$ cat config.mk
export PLATFORM = asap7
export DESIGN_NAME = buffer_vc_unit
export DESIGN_NICKNAME = d
export VERILOG_FILES = /design/src/rtl/buffer_vc_unit.sv
export SDC_FILE = /design/constraint.sdc
export NUM_CORES = 1
export LEC_CHECK = 0
export BUFFER_PORTS_ARGS = -buffer_cell BUFx2_ASAP7_75t_R
export CAP_MARGIN = 20
export CORE_ASPECT_RATIO = 0.7
export CORE_MARGIN = 1.5
export CORE_UTILIZATION = 35
export CORNER = BC
export DETAILED_ROUTE_END_ITERATION = 12
export GPL_ROUTABILITY_DRIVEN = 0
export PLACE_DENSITY = 0.52
export SYNTH_ARGS = -nofsm -noshare
export SYNTH_HDL_FRONTEND = slang
export SYNTH_SLANG_ARGS = --single-unit
$ cat constraint.sdc
# times in ps, capacitances in fF
create_clock -name clk -period 390 [get_ports clk]
set_input_delay 78 -clock clk [delete_from_list [all_inputs] [get_ports clk]]
set_output_delay 78 -clock clk [all_outputs]
set_load 1 [all_outputs]
$ cat src/rtl/buffer_vc_unit.sv
`default_nettype none
// +-----------------------------------------------------------------------------+
// | Module   : buffer_vc_unit                                                   |
// | Purpose  : Per-VC circular flit buffers with a switch-allocator handshake   |
// |            and a req/ack output port. Optional BUFFER_OCCUPANCY_EN adds     |
// |            the vc_count occupancy output.                                   |
// | Revision : 1.0                                                              |
// +-----------------------------------------------------------------------------+
module buffer_vc_unit #(
    parameter int  DATA_WIDTH = 18,
    parameter int  DEPTH      = 8,
    parameter int  NUM_VC     = 2,
    localparam int VC_W       = (NUM_VC > 1) ? $clog2(NUM_VC) : 1
) (
    input  logic                  clk,
    input  logic                  rst,
    input  logic                  in_req,
    input  logic [VC_W-1:0]       in_vc,
    input  logic [DATA_WIDTH-1:0] in_data,
    output logic                  in_ack,
    output logic [NUM_VC-1:0]     vc_full,
    output logic [NUM_VC-1:0]     sa_req,
    input  logic [NUM_VC-1:0]     sa_grant,
    output logic                  out_req,
    output logic [VC_W-1:0]       out_vc,
    output logic [DATA_WIDTH-1:0] out_data,
    input  logic                  out_ack
`ifdef BUFFER_OCCUPANCY_EN
    ,
    output logic [NUM_VC*($clog2(DEPTH)+1)-1:0] vc_count
`endif
);

    localparam int PTR_W = $clog2(DEPTH);
    localparam int CNT_W = PTR_W + 1;

    typedef enum logic [1:0] {
        IDLE = 2'd0,
        ARB  = 2'd1,
        SEND = 2'd2
    } state_t;

    state_t                state_q, state_d;
    logic [DATA_WIDTH-1:0] mem_q    [NUM_VC][DEPTH];
    logic [PTR_W-1:0]      wr_ptr_q [NUM_VC];
    logic [PTR_W-1:0]      rd_ptr_q [NUM_VC];
    logic [CNT_W-1:0]      count_q  [NUM_VC];

    logic                  in_ack_q,   in_ack_d;
    logic [NUM_VC-1:0]     sa_req_q,   sa_req_d;
    logic                  out_req_q,  out_req_d;
    logic [VC_W-1:0]       out_vc_q,   out_vc_d;
    logic [DATA_WIDTH-1:0] out_data_q, out_data_d;

    logic [NUM_VC-1:0]     w_full;
    logic [NUM_VC-1:0]     w_nonempty;
    logic [NUM_VC-1:0]     w_push;
    logic [NUM_VC-1:0]     w_pop;
    logic [NUM_VC-1:0]     w_grant;
    logic                  w_vc_valid;
    logic                  w_target_full;
    logic                  w_accept;
    logic [VC_W-1:0]       w_sel_idx;
    logic [DATA_WIDTH-1:0] w_head;

    // A pop on the same edge frees the slot, so a full VC being popped still accepts.
    always_comb begin
        w_vc_valid    = (int'(in_vc) < NUM_VC);
        w_target_full = 1'b0;
        w_full        = '0;
        w_nonempty    = '0;
        w_pop         = '0;
        w_push        = '0;
        for (int v = 0; v < NUM_VC; v++) begin
            w_nonempty[v] = (count_q[v] != '0);
            w_full[v]     = (count_q[v] == CNT_W'(DEPTH));
            w_pop[v]      = (state_q == SEND) && out_ack &&
                            (out_vc_q == VC_W'(v)) && w_nonempty[v];
            if ((in_vc == VC_W'(v)) && w_full[v] && !w_pop[v]) begin
                w_target_full = 1'b1;
            end
        end
        w_accept = in_req && !in_ack_q && w_vc_valid && !w_target_full;
        for (int v = 0; v < NUM_VC; v++) begin
            w_push[v] = w_accept && (in_vc == VC_W'(v));
        end
        in_ack_d = in_req && !in_ack_q && (!w_vc_valid || !w_target_full);
    end

    // Descending scan so the lowest-index granted VC wins.
    always_comb begin
        w_grant   = sa_grant & sa_req_q;
        w_sel_idx = '0;
        w_head    = '0;
        for (int v = NUM_VC - 1; v >= 0; v--) begin
            if (w_grant[v]) begin
                w_sel_idx = VC_W'(v);
                w_head    = mem_q[v][rd_ptr_q[v]];
            end
        end
    end

    always_comb begin
        state_d    = state_q;
        sa_req_d   = sa_req_q;
        out_req_d  = out_req_q;
        out_vc_d   = out_vc_q;
        out_data_d = out_data_q;
        case (state_q)
            IDLE: begin
                sa_req_d = w_nonempty;
                if (|w_nonempty) begin
                    state_d = ARB;
                end
            end
            ARB: begin
                if (|w_grant) begin
                    out_data_d = w_head;
                    out_vc_d   = w_sel_idx;
                    out_req_d  = 1'b1;
                    sa_req_d   = '0;
                    state_d    = SEND;
                end else begin
                    sa_req_d = w_nonempty;
                end
            end
            SEND: begin
                if (out_ack) begin
                    out_req_d = 1'b0;
                    state_d   = IDLE;
                end
            end
            default: state_d = IDLE;
        endcase
    end

    always_ff @(posedge clk) begin
        if (rst) begin
            state_q    <= IDLE;
            in_ack_q   <= 1'b0;
            sa_req_q   <= '0;
            out_req_q  <= 1'b0;
            out_vc_q   <= '0;
            out_data_q <= '0;
            for (int v = 0; v < NUM_VC; v++) begin
                wr_ptr_q[v] <= '0;
                rd_ptr_q[v] <= '0;
                count_q[v]  <= '0;
            end
        end else begin
            state_q    <= state_d;
            in_ack_q   <= in_ack_d;
            sa_req_q   <= sa_req_d;
            out_req_q  <= out_req_d;
            out_vc_q   <= out_vc_d;
            out_data_q <= out_data_d;
            for (int v = 0; v < NUM_VC; v++) begin
                if (w_push[v]) begin
                    wr_ptr_q[v] <= wr_ptr_q[v] + PTR_W'(1);
                end
                if (w_pop[v]) begin
                    rd_ptr_q[v] <= rd_ptr_q[v] + PTR_W'(1);
                end
                count_q[v] <= count_q[v] + CNT_W'(w_push[v]) - CNT_W'(w_pop[v]);
            end
        end
    end

    // Storage is not reset; cleared pointers make old contents unreachable.
    always_ff @(posedge clk) begin
        for (int v = 0; v < NUM_VC; v++) begin
            if (!rst && w_push[v]) begin
                mem_q[v][wr_ptr_q[v]] <= in_data;
            end
        end
    end

    assign in_ack   = in_ack_q;
    assign vc_full  = w_full;
    assign sa_req   = sa_req_q;
    assign out_req  = out_req_q;
    assign out_vc   = out_vc_q;
    assign out_data = out_data_q;

`ifdef BUFFER_OCCUPANCY_EN
    generate
        for (genvar gv = 0; gv < NUM_VC; gv++) begin : g_vc_count
            assign vc_count[gv*CNT_W +: CNT_W] = count_q[gv];
        end
    endgenerate
`endif

endmodule
`default_nettype wire

### Yosys cells after proc, flatten, opt, wreduce, memory -nomap -nowiden

Memory sizes are Yosys's and may differ from the RTL's.
Index checks and enable logic that the tools add are counted.

| storage, ports and cells | value |
|---|---|
| register bits | 25 |
| memory bits (writable) | 308 |
| output and inout port bits | 25 |
| word-level logic and storage cells | 130 |
| memories kept | 4 |

| cells by class | value |
|---|---|
| $add $sub $neg | 8 |
| $lt $le $gt $ge | 6 |
| eq/ne operators | 7 |
| multiplexer cells | 53 |
| bitwise gates (word level) | 13 |
| reductions and logical operators | 33 |

Memories:

| name | depth | bits a word | rd ports | clocked after Yosys merged registers in | wr ports | line | source |
|---|---|---|---|---|---|---|---|
| mem_q | 2 | 144 | 2 | 0 | 1 | 44 | `logic [DATA_WIDTH-1:0] mem_q [NUM_VC][DEPTH];` |
| count_q | 2 | 4 | 2 | 0 | 2 | 47 | `logic [CNT_W-1:0] count_q [NUM_VC];` |
| rd_ptr_q | 2 | 3 | 2 | 0 | 2 | 46 | `logic [PTR_W-1:0] rd_ptr_q [NUM_VC];` |
| wr_ptr_q | 2 | 3 | 2 | 0 | 2 | 45 | `logic [PTR_W-1:0] wr_ptr_q [NUM_VC];` |

Operators by type and width:

| operator | number |
|---|---|
| $mux 144 | 4 |
| $mux 18 | 8 |
| $reduce_or 144->1 | 1 |
| $bmux 18 s3 | 2 |
| $demux 18 s3 | 2 |
| $mux 1 | 24 |
| $logic_and 1x1->1 | 17 |
| $ge 4x4->1 const B | 4 |
| $not 3->4 | 4 |
| $add 3x1->3 const B | 4 |
| $mux 3 | 4 |
| $add 4x1->4 | 2 |
| $eq 4x4->1 const B | 2 |
| $lt 4x1->1 const B | 2 |
| $mux 2 | 4 |
| $mux 4 | 2 |
| $reduce_bool 4->1 | 2 |
| $sub 4x1->4 | 2 |
| $ne 2x2->1 const B | 3 |
| $or 1x1->1 | 6 |
| $pmux 2 s3 | 1 |
| $reduce_and 3->1 | 2 |
| $logic_not 1->1 | 5 |
| $pmux 2 s2 | 1 |
| 9 further kinds | 12 |

### Logic depth before layout (Yosys ltp)

Gate-level depths: netlist of the first run.

| logic depth | value |
|---|---|
| depth after elaboration | 16 |
| mapped depth | 10 |
| depth with buffers taken out | 8 |

### Worst setup path after synthesis of the first run

Ideal clock, no wire load.

| path | value |
|---|---|
| kind | input to register |
| start point | input out_ack |
| end point | memory count_q[0][6] (netlist bit) |
| library setup time | 15.0 ps |
| arrival time | 257.0 ps |
| data required time | 375.0 ps |
| slack | 117.9 ps |
| stages on the path | 9 |
| path buffers | 1 |
| path through | NAND2x1 OR3x2 BUFx6f XNOR2x2 NAND2x1 FAx1 XNOR2x2 XNOR2x2 AND2x2 |

RTL lines:

| item | line | source |
|---|---|---|
| from (decl) | 27 | `input logic out_ack` |
| to (decl) | 47 |  |

==> metrics.yaml, run 1 <==
global_route:
  grt_usage_pct: 6.85
  grt_first_pass_wirelength_mm: 7.11
  grt_pass1_vias: 12600
  grt-ovfl-total: 0
  grt_max_degree: 71
finish:
  layout.nets: 1699
  diodes: 0
  drive_gt1_share_pct: 35.1
  area_growth_pct: 2.74
  multi_input_comb_area_sq_um: 110
  register_area_sq_um: 97.1
  fillCellCount: 3054
cts:
  postCtsSetupBuffers: 0
  cts_resized: 0
  cts_inserted_buffers: 19
  hold_buffers: 0
  cts_buffer_depth: 3
  cts_tree: "done"
  clk_pin_slew_worst_paths_ps: 15
  cts_sinks: 333
  h-tree-depth: 1
  clk_latency_ps: 69
  cts_root_buffer: "BUFx8"
pwr:
  leakage_nw: 162
  powerDensity_nw_per_um2: 12500
  peakVddDrop_v: 0.00370
  total_power_w: 0.00290
floorplanning:
  rows: 78
  io_pins: 50
  chipWidth_um: 33.4
  die_y_um: 24.3
  core_sq_um: 639
  die-area_sq_um: 809
  start_util_pct: 35.3
yosys:
  synth-seq-area-share_pct: 43.0
  ys.flop_type: "DFFHQNx1"
  synth_seq_cells: 333
  synth_cell_types: 33
  syn_inst: 1728
  yosysMostFrequentCell: "NAND2x1"
  yosysWarnings: 1
  yosysTopAreaCell: "DFFHQNx1"
  netlist.area_leader.share_pct: 43.0
  syn_avg_cell_area_sq_um: 0.131
  netlist_top_cells_count: "NAND2x1, DFFHQNx1, OA21x2"
  syn-num-nets: 1755
  async_reset_ff_share_pct: 0
  netlist_area_sq_um: 226
  synthTopCellsByArea: "DFFHQNx1, NAND2x1, OA21x2"
sta:
  worstMarginPinSlew_ps: 148
  setup_viol_count_final: 0
  maxSlewHeadroom_pct: 53.7
  timing.final.ws_setup_ps: 103
  tns_ps: 0
  max_freq_mhz: 3480
  period_share_pct: 73.6
  finalHoldViolCount: 0
  skew_ps: 7.12
  rsz0062_at_grt: "no"
  period_minus_slack_ps: 287
  slew_violations: 0
run:
  maxCapViolCount: 0
placed_design:
  io_buffer_count: 49
  hpwl_mm: 2.92
  dp_slack_ps: 92.5
route:
  drt_drc_violations_left: 0
  wl_mm: 4.72
  first_pass_iters: 4
  vias: 14500
  first_iter_violations: 256
  wl_per_cell_um: 2.51
  ant_nets: 0
  viasPerCell: 7.72
worst_setup_path:
  worstSetupPathType: "reg2out"
  start_kind: "flop"
  crit_fanout: 12
  cp-end-kind: "output port"
  crit_required_ps: 312
  arrival_ps: 209
worst_hold_path:
  min_path_type: "in2reg"
status:
  status: "finished, final reports clean"
final timing paths:
path | start | cells after the start | slack (ps) | endpoint
hold / removal | out_ack | 3 | 36 | state_q[1]
setup / recovery | count_q[0][3] | 3 | 103 | vc_full[0]
setup reg to reg | state_q[1] | 6 | 120 | mem_q[0][244]
hold reg to reg | mem_q[0][67] | 2 | 44 | mem_q[0][67]
layout by cell type, fill, tap and decap left out, types with 2 or more instances in the layout:
cell,netlist,routed
INVx1,154,154
OA211x2,113,113
OAI21x1,2,2
OR5x1,6,6
AO211x2,8,8
AO221x1,18,18
DFFHQNx1,333,331
OR4x1,25,25
OR2x2,6,6
BUFx12,0,2
AND4x1,23,23
AND2x2,58,58
FAx1,2,2
OA21x2,291,291
NAND3x1,3,3
INVx8,0,2
AO32x1,3,3
BUFx3,45,11
XNOR2x2,13,13
OR3x1,30,30
BUFx6f,9,5
BUFx2,83,54
NOR2x1,10,10
BUFx16f,0,16
NAND2x1,403,403
AOI211x1,2,2
AOI22x1,19,19
NOR3x1,2,2
AND3x1,9,9
BUFx4f,3,4
BUFx8,0,3
AO21x1,49,49
through the flow:
step	hold slack (ps)	utilization [%]	instance area [sq um]	std cells
floorplan	43.0	-	226	1728
global route	32.3	36.3	232	1880
finish	36.0	36.3	232	1880
CTS	32.4	36.3	232	1880
detailed placement	43.7	35.2	225	1847
global placement	43.8	35.2	225	1847
kinds of logic after synthesis:
group	Yosys count	share of synthesized area, %
compound gates	506	24.6
xor+xnor	14	0.994
fa+ha+maj	2	0.181
buf+inv	296	8.37
flops	333	43.0
simple gates	577	22.9
power by group:
group          leakage, nW  total, W  switching [W]  internal (W)
clock                 7.04  0.000965       0.000471      0.000494
combinational          111  0.000399       0.000158      0.000240
sequential            44.5   0.00153      0.0000793       0.00145
layout make-up:
cell class,count,share of cell area (%)
inverter,154,2.90
tap,196,2.46
multi-input combinational,1099,47.4
timing repair buffer,65,2.27
clock inverter,3,0.170
clock buffer,30,3.00
sequential,333,41.9
worst max-delay path, stage by stage (launching register included):
cell      delay (ps)
DFFHQNx1          48
INVx1             13
AND4x1            55
BUFx2             25
sequential cells by signal, summed over array words and instances (netlist names):
register	count
out_req	1
wr_ptr_q	6
rd_ptr_q	6
sa_req	2
count_q	8
state_q	2
out_vc	1
out_data	18
mem_q	288
in_ack	1
routing by layer:
metal	global-route usage, %	vias to the layer above	wire (um)
M7	0	-	0
M6	0	0	0
M5	0.928	0	94
M4	1.20	89	274
M3	12.7	563	2060
M2	18.5	8218	2290
M1	-	5635	-
Power figures use the tool's default switching activity.
==> inputs of run 2 (changes only) <==
Settings changed: PLACE_DENSITY 0.52 to 0.54.
Clock period 390 ps to 250 ps, I/O delays scaled along.
==> run 2 against run 1 <==
Design area up 3.0%. Register-to-register slack worse by 100 ps. Largest cell class unchanged. Global-route usage about the same. Flip-flop and latch count did not move. Non-clock buffer count is 55 higher. Critical endpoint unchanged.
==> metrics.yaml, run 2 (synthesized netlist as in run 1, its figures left out) <==
status:
  status: "finished, final reports clean"
route:
  wl_per_cell_um: 2.46  # -1.8%
  vias: 14700  # +1.7%
  wl_mm: 4.77  # +1.0%
  first_pass_iters: 4  # unchanged
  drt_drc_violations_left: 0  # unchanged
  viasPerCell: 7.62  # -1.2%
  first_iter_violations: 333  # +30%
  ant_nets: 0  # unchanged
sta:
  maxSlewHeadroom_pct: 67.3  # +14 points
  worstMarginPinSlew_ps: 105  # -43.6 ps
  tns_ps: 0  # unchanged
  max_freq_mhz: 4160
  setup_viol_count_final: 0  # unchanged
  slew_violations: 0  # unchanged
  rsz0062_at_grt: "no"
  fin_hold_ws_ps: 9.51  # -26.5 ps
  period_share_pct: 96.2
  period_minus_slack_ps: 240
  timing.final.ws_setup_ps: 9.62  # -93.4 ps
  skew_ps: 8.21  # +1.08 ps
  finalHoldViolCount: 0  # unchanged
cts:
  h-tree-depth: 1  # unchanged
  clk_pin_slew_worst_paths_ps: 18  # +3 ps
  cts_tree: "done"
  cts_sinks: 333  # unchanged
  cts_buffer_depth: 3  # unchanged
  cts_root_buffer: "BUFx8"
  clk_latency_ps: 73  # +4 ps
  cts_inserted_buffers: 18  # -1
global_route:
  grtUsagem2_pct: 18.8  # +0.35 points
  grt-ovfl-total: 0  # unchanged
  grt_busiest_layer: "M2"
  grt_pass1_vias: 12900  # +2.8%
  grt_first_pass_wirelength_mm: 7.21  # +1.4%
  grt_max_degree: 81  # +14%
  grtUsagem3_pct: 12.6  # -0.091 points
  grt_use_m4_pct: 1.24  # +0.033 points
  grt_usage_pct: 6.89  # +0.047 points
floorplanning:
  chipWidth_um: 33.4  # unchanged
  die-area_sq_um: 809  # unchanged
  rows: 78  # unchanged
  io_pins: 50  # unchanged
  core_sq_um: 639  # unchanged
  die_y_um: 24.3  # unchanged
  start_util_pct: 35.3  # unchanged
finish:
  drive_gt1_share_pct: 37.2  # +2.1 points
  final_common_cell: "NAND2x1"
  area_growth_pct: 5.87
  layout.nets: 1753  # +3.2%
  largest_register_ffs: 288  # unchanged
  finalCoreUtilization_pct: 37.4  # +1.1 points
  diodes: 0  # unchanged
  final_cell_mix: "NAND2x1, DFFHQNx1, OA21x2"
  multi_input_comb_area_sq_um: 110  # about the same
  fillCellCount: 2965  # -2.9%
  register_area_sq_um: 97.1  # unchanged
  design_area_sq_um: 239  # +3.0%
run:
  maxCapViolCount: 0  # unchanged
worst_hold_path:
  min_path_type: "in2reg"
pwr:
  peakVddDrop_v: 0.00608  # +64%
  leakage_nw: 174  # +7.4%
  powerDensity_nw_per_um2: 19100  # +53%
placed_design:
  hpwl_mm: 3.17  # +8.5%
  io_buffer_count: 49  # unchanged
  placed_area_sq_um: 231  # +2.8%
  dp_slack_ps: 7.27  # -85.2 ps
worst_setup_path:
  crit_buf_inv: 3  # +1
  arrival_ps: 190  # -19 ps
  worstSetupPathType: "reg2out"
  crit_required_ps: 200  # -112 ps
  cp_slowest_cell: "DFFHQNx1"
  critPathTopFamily: "flip-flops"
  crit_fanout: 4  # -8
  cp-end-kind: "output port"
  cp_cell_sequence: "INVx1 > AND4x2 > BUFx3 > BUFx2"
  slowest_delay_ps: 47  # -8 ps
  start_kind: "flop"
-- run 2: changes by cell type in the layout (fill, tap and decap cells not counted), sizes merged --
| cell | delta |
|---|---|
| CKINVDC | +2 |
| BUF | +50 |
| INV | +2 |
-- run 2: where the power goes --
group	total (W)	leakage [nW]	internal, W	switching, W
Sequential	0.00239	44.5	0.00227	0.000122
Combinational	0.000637	122	0.000387	0.000249
Clock	0.00155	7.44	0.000801	0.000751
-- run 2: cell type report --
cell class,instances,area share [%]
Sequential cell,333,40.6
Tap cell,196,2.39
Multi-Input combinational cell,1099,46.0
Clock inverter,7,0.482
Clock buffer,25,2.86
Timing Repair Buffer,120,4.87
Inverter,154,2.82
-- run 2: worst paths after layout --
path                            depth (start not counted)             to  slack [ps]     startpoint
worst max-delay path                                    4     vc_full[0]          10  count_q[0][3]
worst min-delay path                                    2  mem_q[0][152]          10     in_data[8]
worst max register to register                          8  count_q[0][2]          20  count_q[0][3]
worst min register to register                          2   mem_q[0][67]          44   mem_q[0][67]
-- run 2: layer usage --
layer / share of wire [%] / vias up / wire (um)
M3: 43 / 588 / 2060
M4: 6.0 / 87 / 287
M1: - / 5743 / -
M7: 0 / - / 0
M6: 0 / 0 / 0
M5: 1.9 / 0 / 92
M2: 49 / 8327 / 2320
-- run 2: timing repair --
| action | 4_1_cts | 5_1_grt |
|---|---|---|
| gates resized for setup | 1 | 0 |
| setup endpoints to repair | 1 | 1 |
| hold buffers | 0 | 0 |
| pin swaps | 1 | 0 |
| setup buffers | 1 | 0 |
-- run 2: stage by stage --
step                      std cells  total power, W
after floorplan                1728         0.00301
after global placement         1902         0.00309
after detailed placement       1902         0.00310
after CTS                      1935         0.00460
after global routing           1934         0.00469
final                          1934         0.00458
==> inputs of run 3 (changes only) <==
Settings changed: CELL_PAD_IN_SITES_DETAIL_PLACEMENT set to 1, CELL_PAD_IN_SITES_GLOBAL_PLACEMENT set to 2, PLACE_DENSITY 0.54 to 0.73.
==> run 3 against run 2 <==
Final cell count up 0.41%. Non-clock buffer count increased by 10. Clock skew down 0.29 ps. Register-to-register slack lost 5 ps. Count of clock-buffer cells in the layout rose by 3. Power decreased by 2.0%. Combinational power is 0.9% higher. Utilization barely moved. Global-route usage increased by 0.47 points. Critical path type is now reg2reg.
==> metrics.yaml, run 3 (synthesized netlist as in run 1, its figures left out) <==
pwr:
  powerDensity_nw_per_um2: 18800  # -1.9%
  peakVddDrop_v: 0.00648  # +6.7%
  leakage_nw: 175  # +0.16%
  total_power_w: 0.00448  # -2.0%
finish:
  final_cell_mix: "NAND2x1, DFFHQNx1, OA21x2"
  final_common_cell: "NAND2x1"
  finalCoreUtilization_pct: 37.4  # about the same
  area_growth_pct: 5.78  # about the same
  design_area_sq_um: 239  # about the same
  drive_gt1_share_pct: 37.5  # +0.29 points
  fillCellCount: 3568  # +20%
  diodes: 0  # unchanged
  layout.nets: 1763  # +0.57%
  largest_register_ffs: 288  # unchanged
sta:
  period_minus_slack_ps: 235  # -5.28 ps
  setup_viol_count_final: 0  # unchanged
  period_share_pct: 94.0  # -2.1 points
  skew_ps: 7.92  # -0.288 ps
  maxSlewHeadroom_pct: 66.1  # -1.2 points
  max_freq_mhz: 4250  # +2.2%
  tns_ps: 0  # unchanged
  worstMarginPinSlew_ps: 109  # +3.83 ps
  rsz0062_at_grt: "no"
  finalHoldViolCount: 0  # unchanged
  slew_violations: 0  # unchanged
floorplanning:
  die-area_sq_um: 809  # unchanged
  die_y_um: 24.3  # unchanged
  core_sq_um: 639  # unchanged
  io_pins: 50  # unchanged
  rows: 78  # unchanged
  start_util_pct: 35.3  # unchanged
  chipWidth_um: 33.4  # unchanged
worst_setup_path:
  crit_fanout: 20  # +16
  slowest_delay_ps: 48  # about the same
  regToRegSetupSlack_ps: 15  # -5 ps
  cp_cell_sequence: "OR2x2 > OR3x2 > BUFx3 > AO21x1 > BUFx6f > NAND2x1 > OA21x2"
  r2r_end: "mem_q[0][202]"
  worstSetupPathType: "reg2reg"
  crit_required_ps: 311  # +111 ps
  reg2reg_depth: 7  # -1
  cp_slowest_cell: "DFFHQNx1"
  cp-end-kind: "flop"
  r2r_start: "state_q[1]"
  worstSetupStartpoint: "state_q[1]"
  arrival_ps: 296  # +105 ps
  start_kind: "flop"
cts:
  clk_latency_ps: 69  # -3 ps
  cts_tree: "done"
  h-tree-depth: 1  # unchanged
  cts_sinks: 333  # unchanged
  cts_root_buffer: "BUFx8"
  clk_pin_slew_worst_paths_ps: 15  # -2 ps
  hold_buffers: 0  # unchanged
  cts_inserted_buffers: 18  # unchanged
  cts_buffer_depth: 3  # unchanged
worst_hold_path:
  hold_end: "mem_q[0][168]"
  min_path_type: "in2reg"
  hold_path_depth: 2  # unchanged
  min_from: "in_data[6]"
route:
  vias: 14800  # +0.16%
  wl_mm: 5.04  # +5.7%
  wl_per_cell_um: 2.60  # +5.3%
  m4WireLength_um: 247  # -14%
  drt_drc_violations_left: 0  # unchanged
  ant_nets: 0  # unchanged
  m3_length_mm: 2.20  # +6.7%
  first_iter_violations: 290  # -13%
  wl_m2_mm: 2.50  # +7.6%
  viasPerCell: 7.61  # -0.25%
  first_pass_iters: 4  # unchanged
global_route:
  grt_max_degree: 51  # -37%
  grt_usage_pct: 7.36  # +0.47 points
  grt_first_pass_wirelength_mm: 7.68  # +6.4%
  grt_pass1_vias: 13700  # +5.6%
  grt-ovfl-total: 0  # unchanged
placed_design:
  hpwl_mm: 3.44  # +8.4%
  io_buffer_count: 49  # unchanged
  placed_area_sq_um: 232  # +0.29%
status:
  status: "finished, final reports clean"
run:
  maxCapViolCount: 0  # unchanged
[run 3: cell count changes in the layout (fill, tap and decap cells not counted)]
cell / previous run / this run
BUFx12: 6 / 3
INVx3: 2 / 1
INVx5: 3 / 0
BUFx6f: 26 / 24
CKINVDCx5p33: 1 / 0
BUFx3: 44 / 56
BUFx2: 49 / 55
[run 3: worst max-delay path: cells and delay by family, from the launching register on]
family / cells / cell delay, ps
AND/OR/NAND/NOR: 3 / 66
flip-flops: 1 / 48
buffers and inverters: 2 / 48
AO/OA/AOI/OAI: 2 / 49
[run 3: worst max-delay path by stage]
stage	to	depth (start not counted)
2_1_floorplan	count_q[0][6]	10
3_3_place_gp	count_q[0][2]	9
3_5_place_dp	count_q[0][2]	9
4_1_cts	vc_full[0]	4
5_1_grt	mem_q[0][198]	7
6_report	mem_q[0][202]	7
[run 3: repair_timing]
item	4_1_cts	5_1_grt
resized for setup	1	0
setup endpoints to repair	1	0
setup buffers	1	0
[run 3: where the power goes]
part	internal, W	leakage, nW	switching, W	total (W)
logic	0.000389	123	0.000254	0.000643
registers	0.00227	44.5	0.000122	0.00239
clock network	0.000735	6.63	0.000715	0.00145
[run 3: routing by layer]
| layer | up-vias | track usage, % | part of all wire (%) |
|---|---|---|---|
| M1 | 5761 | - | - |
| M2 | 8501 | 19.9 | 50 |
| M3 | 438 | 13.7 | 44 |
| M4 | 69 | 1.36 | 4.9 |
| M5 | 0 | 0.908 | 1.8 |
| M6 | 0 | 0 | 0 |
| M7 | - | 0 | 0 |
[run 3: cell type report]
cell class              count  area (sq um)  area share, %
repair buffers            130          12.4           5.19
clock inverters             2         0.452          0.189
flip-flops and latches    333          97.1           40.7
clock buffers              28          6.59           2.76
well taps                 196          5.72           2.39
multi-input cells        1099           110           46.0
inverters                 154          6.74           2.82
[run 3: metrics by stage]
step / hold slack (ps) / cells / worst slack, ps
3_5_place_dp: 43.8 / 1911 / 7.16
5_1_grt: 9.00 / 1942 / 11.5
3_3_place_gp: 43.9 / 1911 / 6.53
2_1_floorplan: 43.0 / 1728 / 0.560
4_1_cts: 9.20 / 1942 / 18.9
6_report: 12.5 / 1942 / 14.9
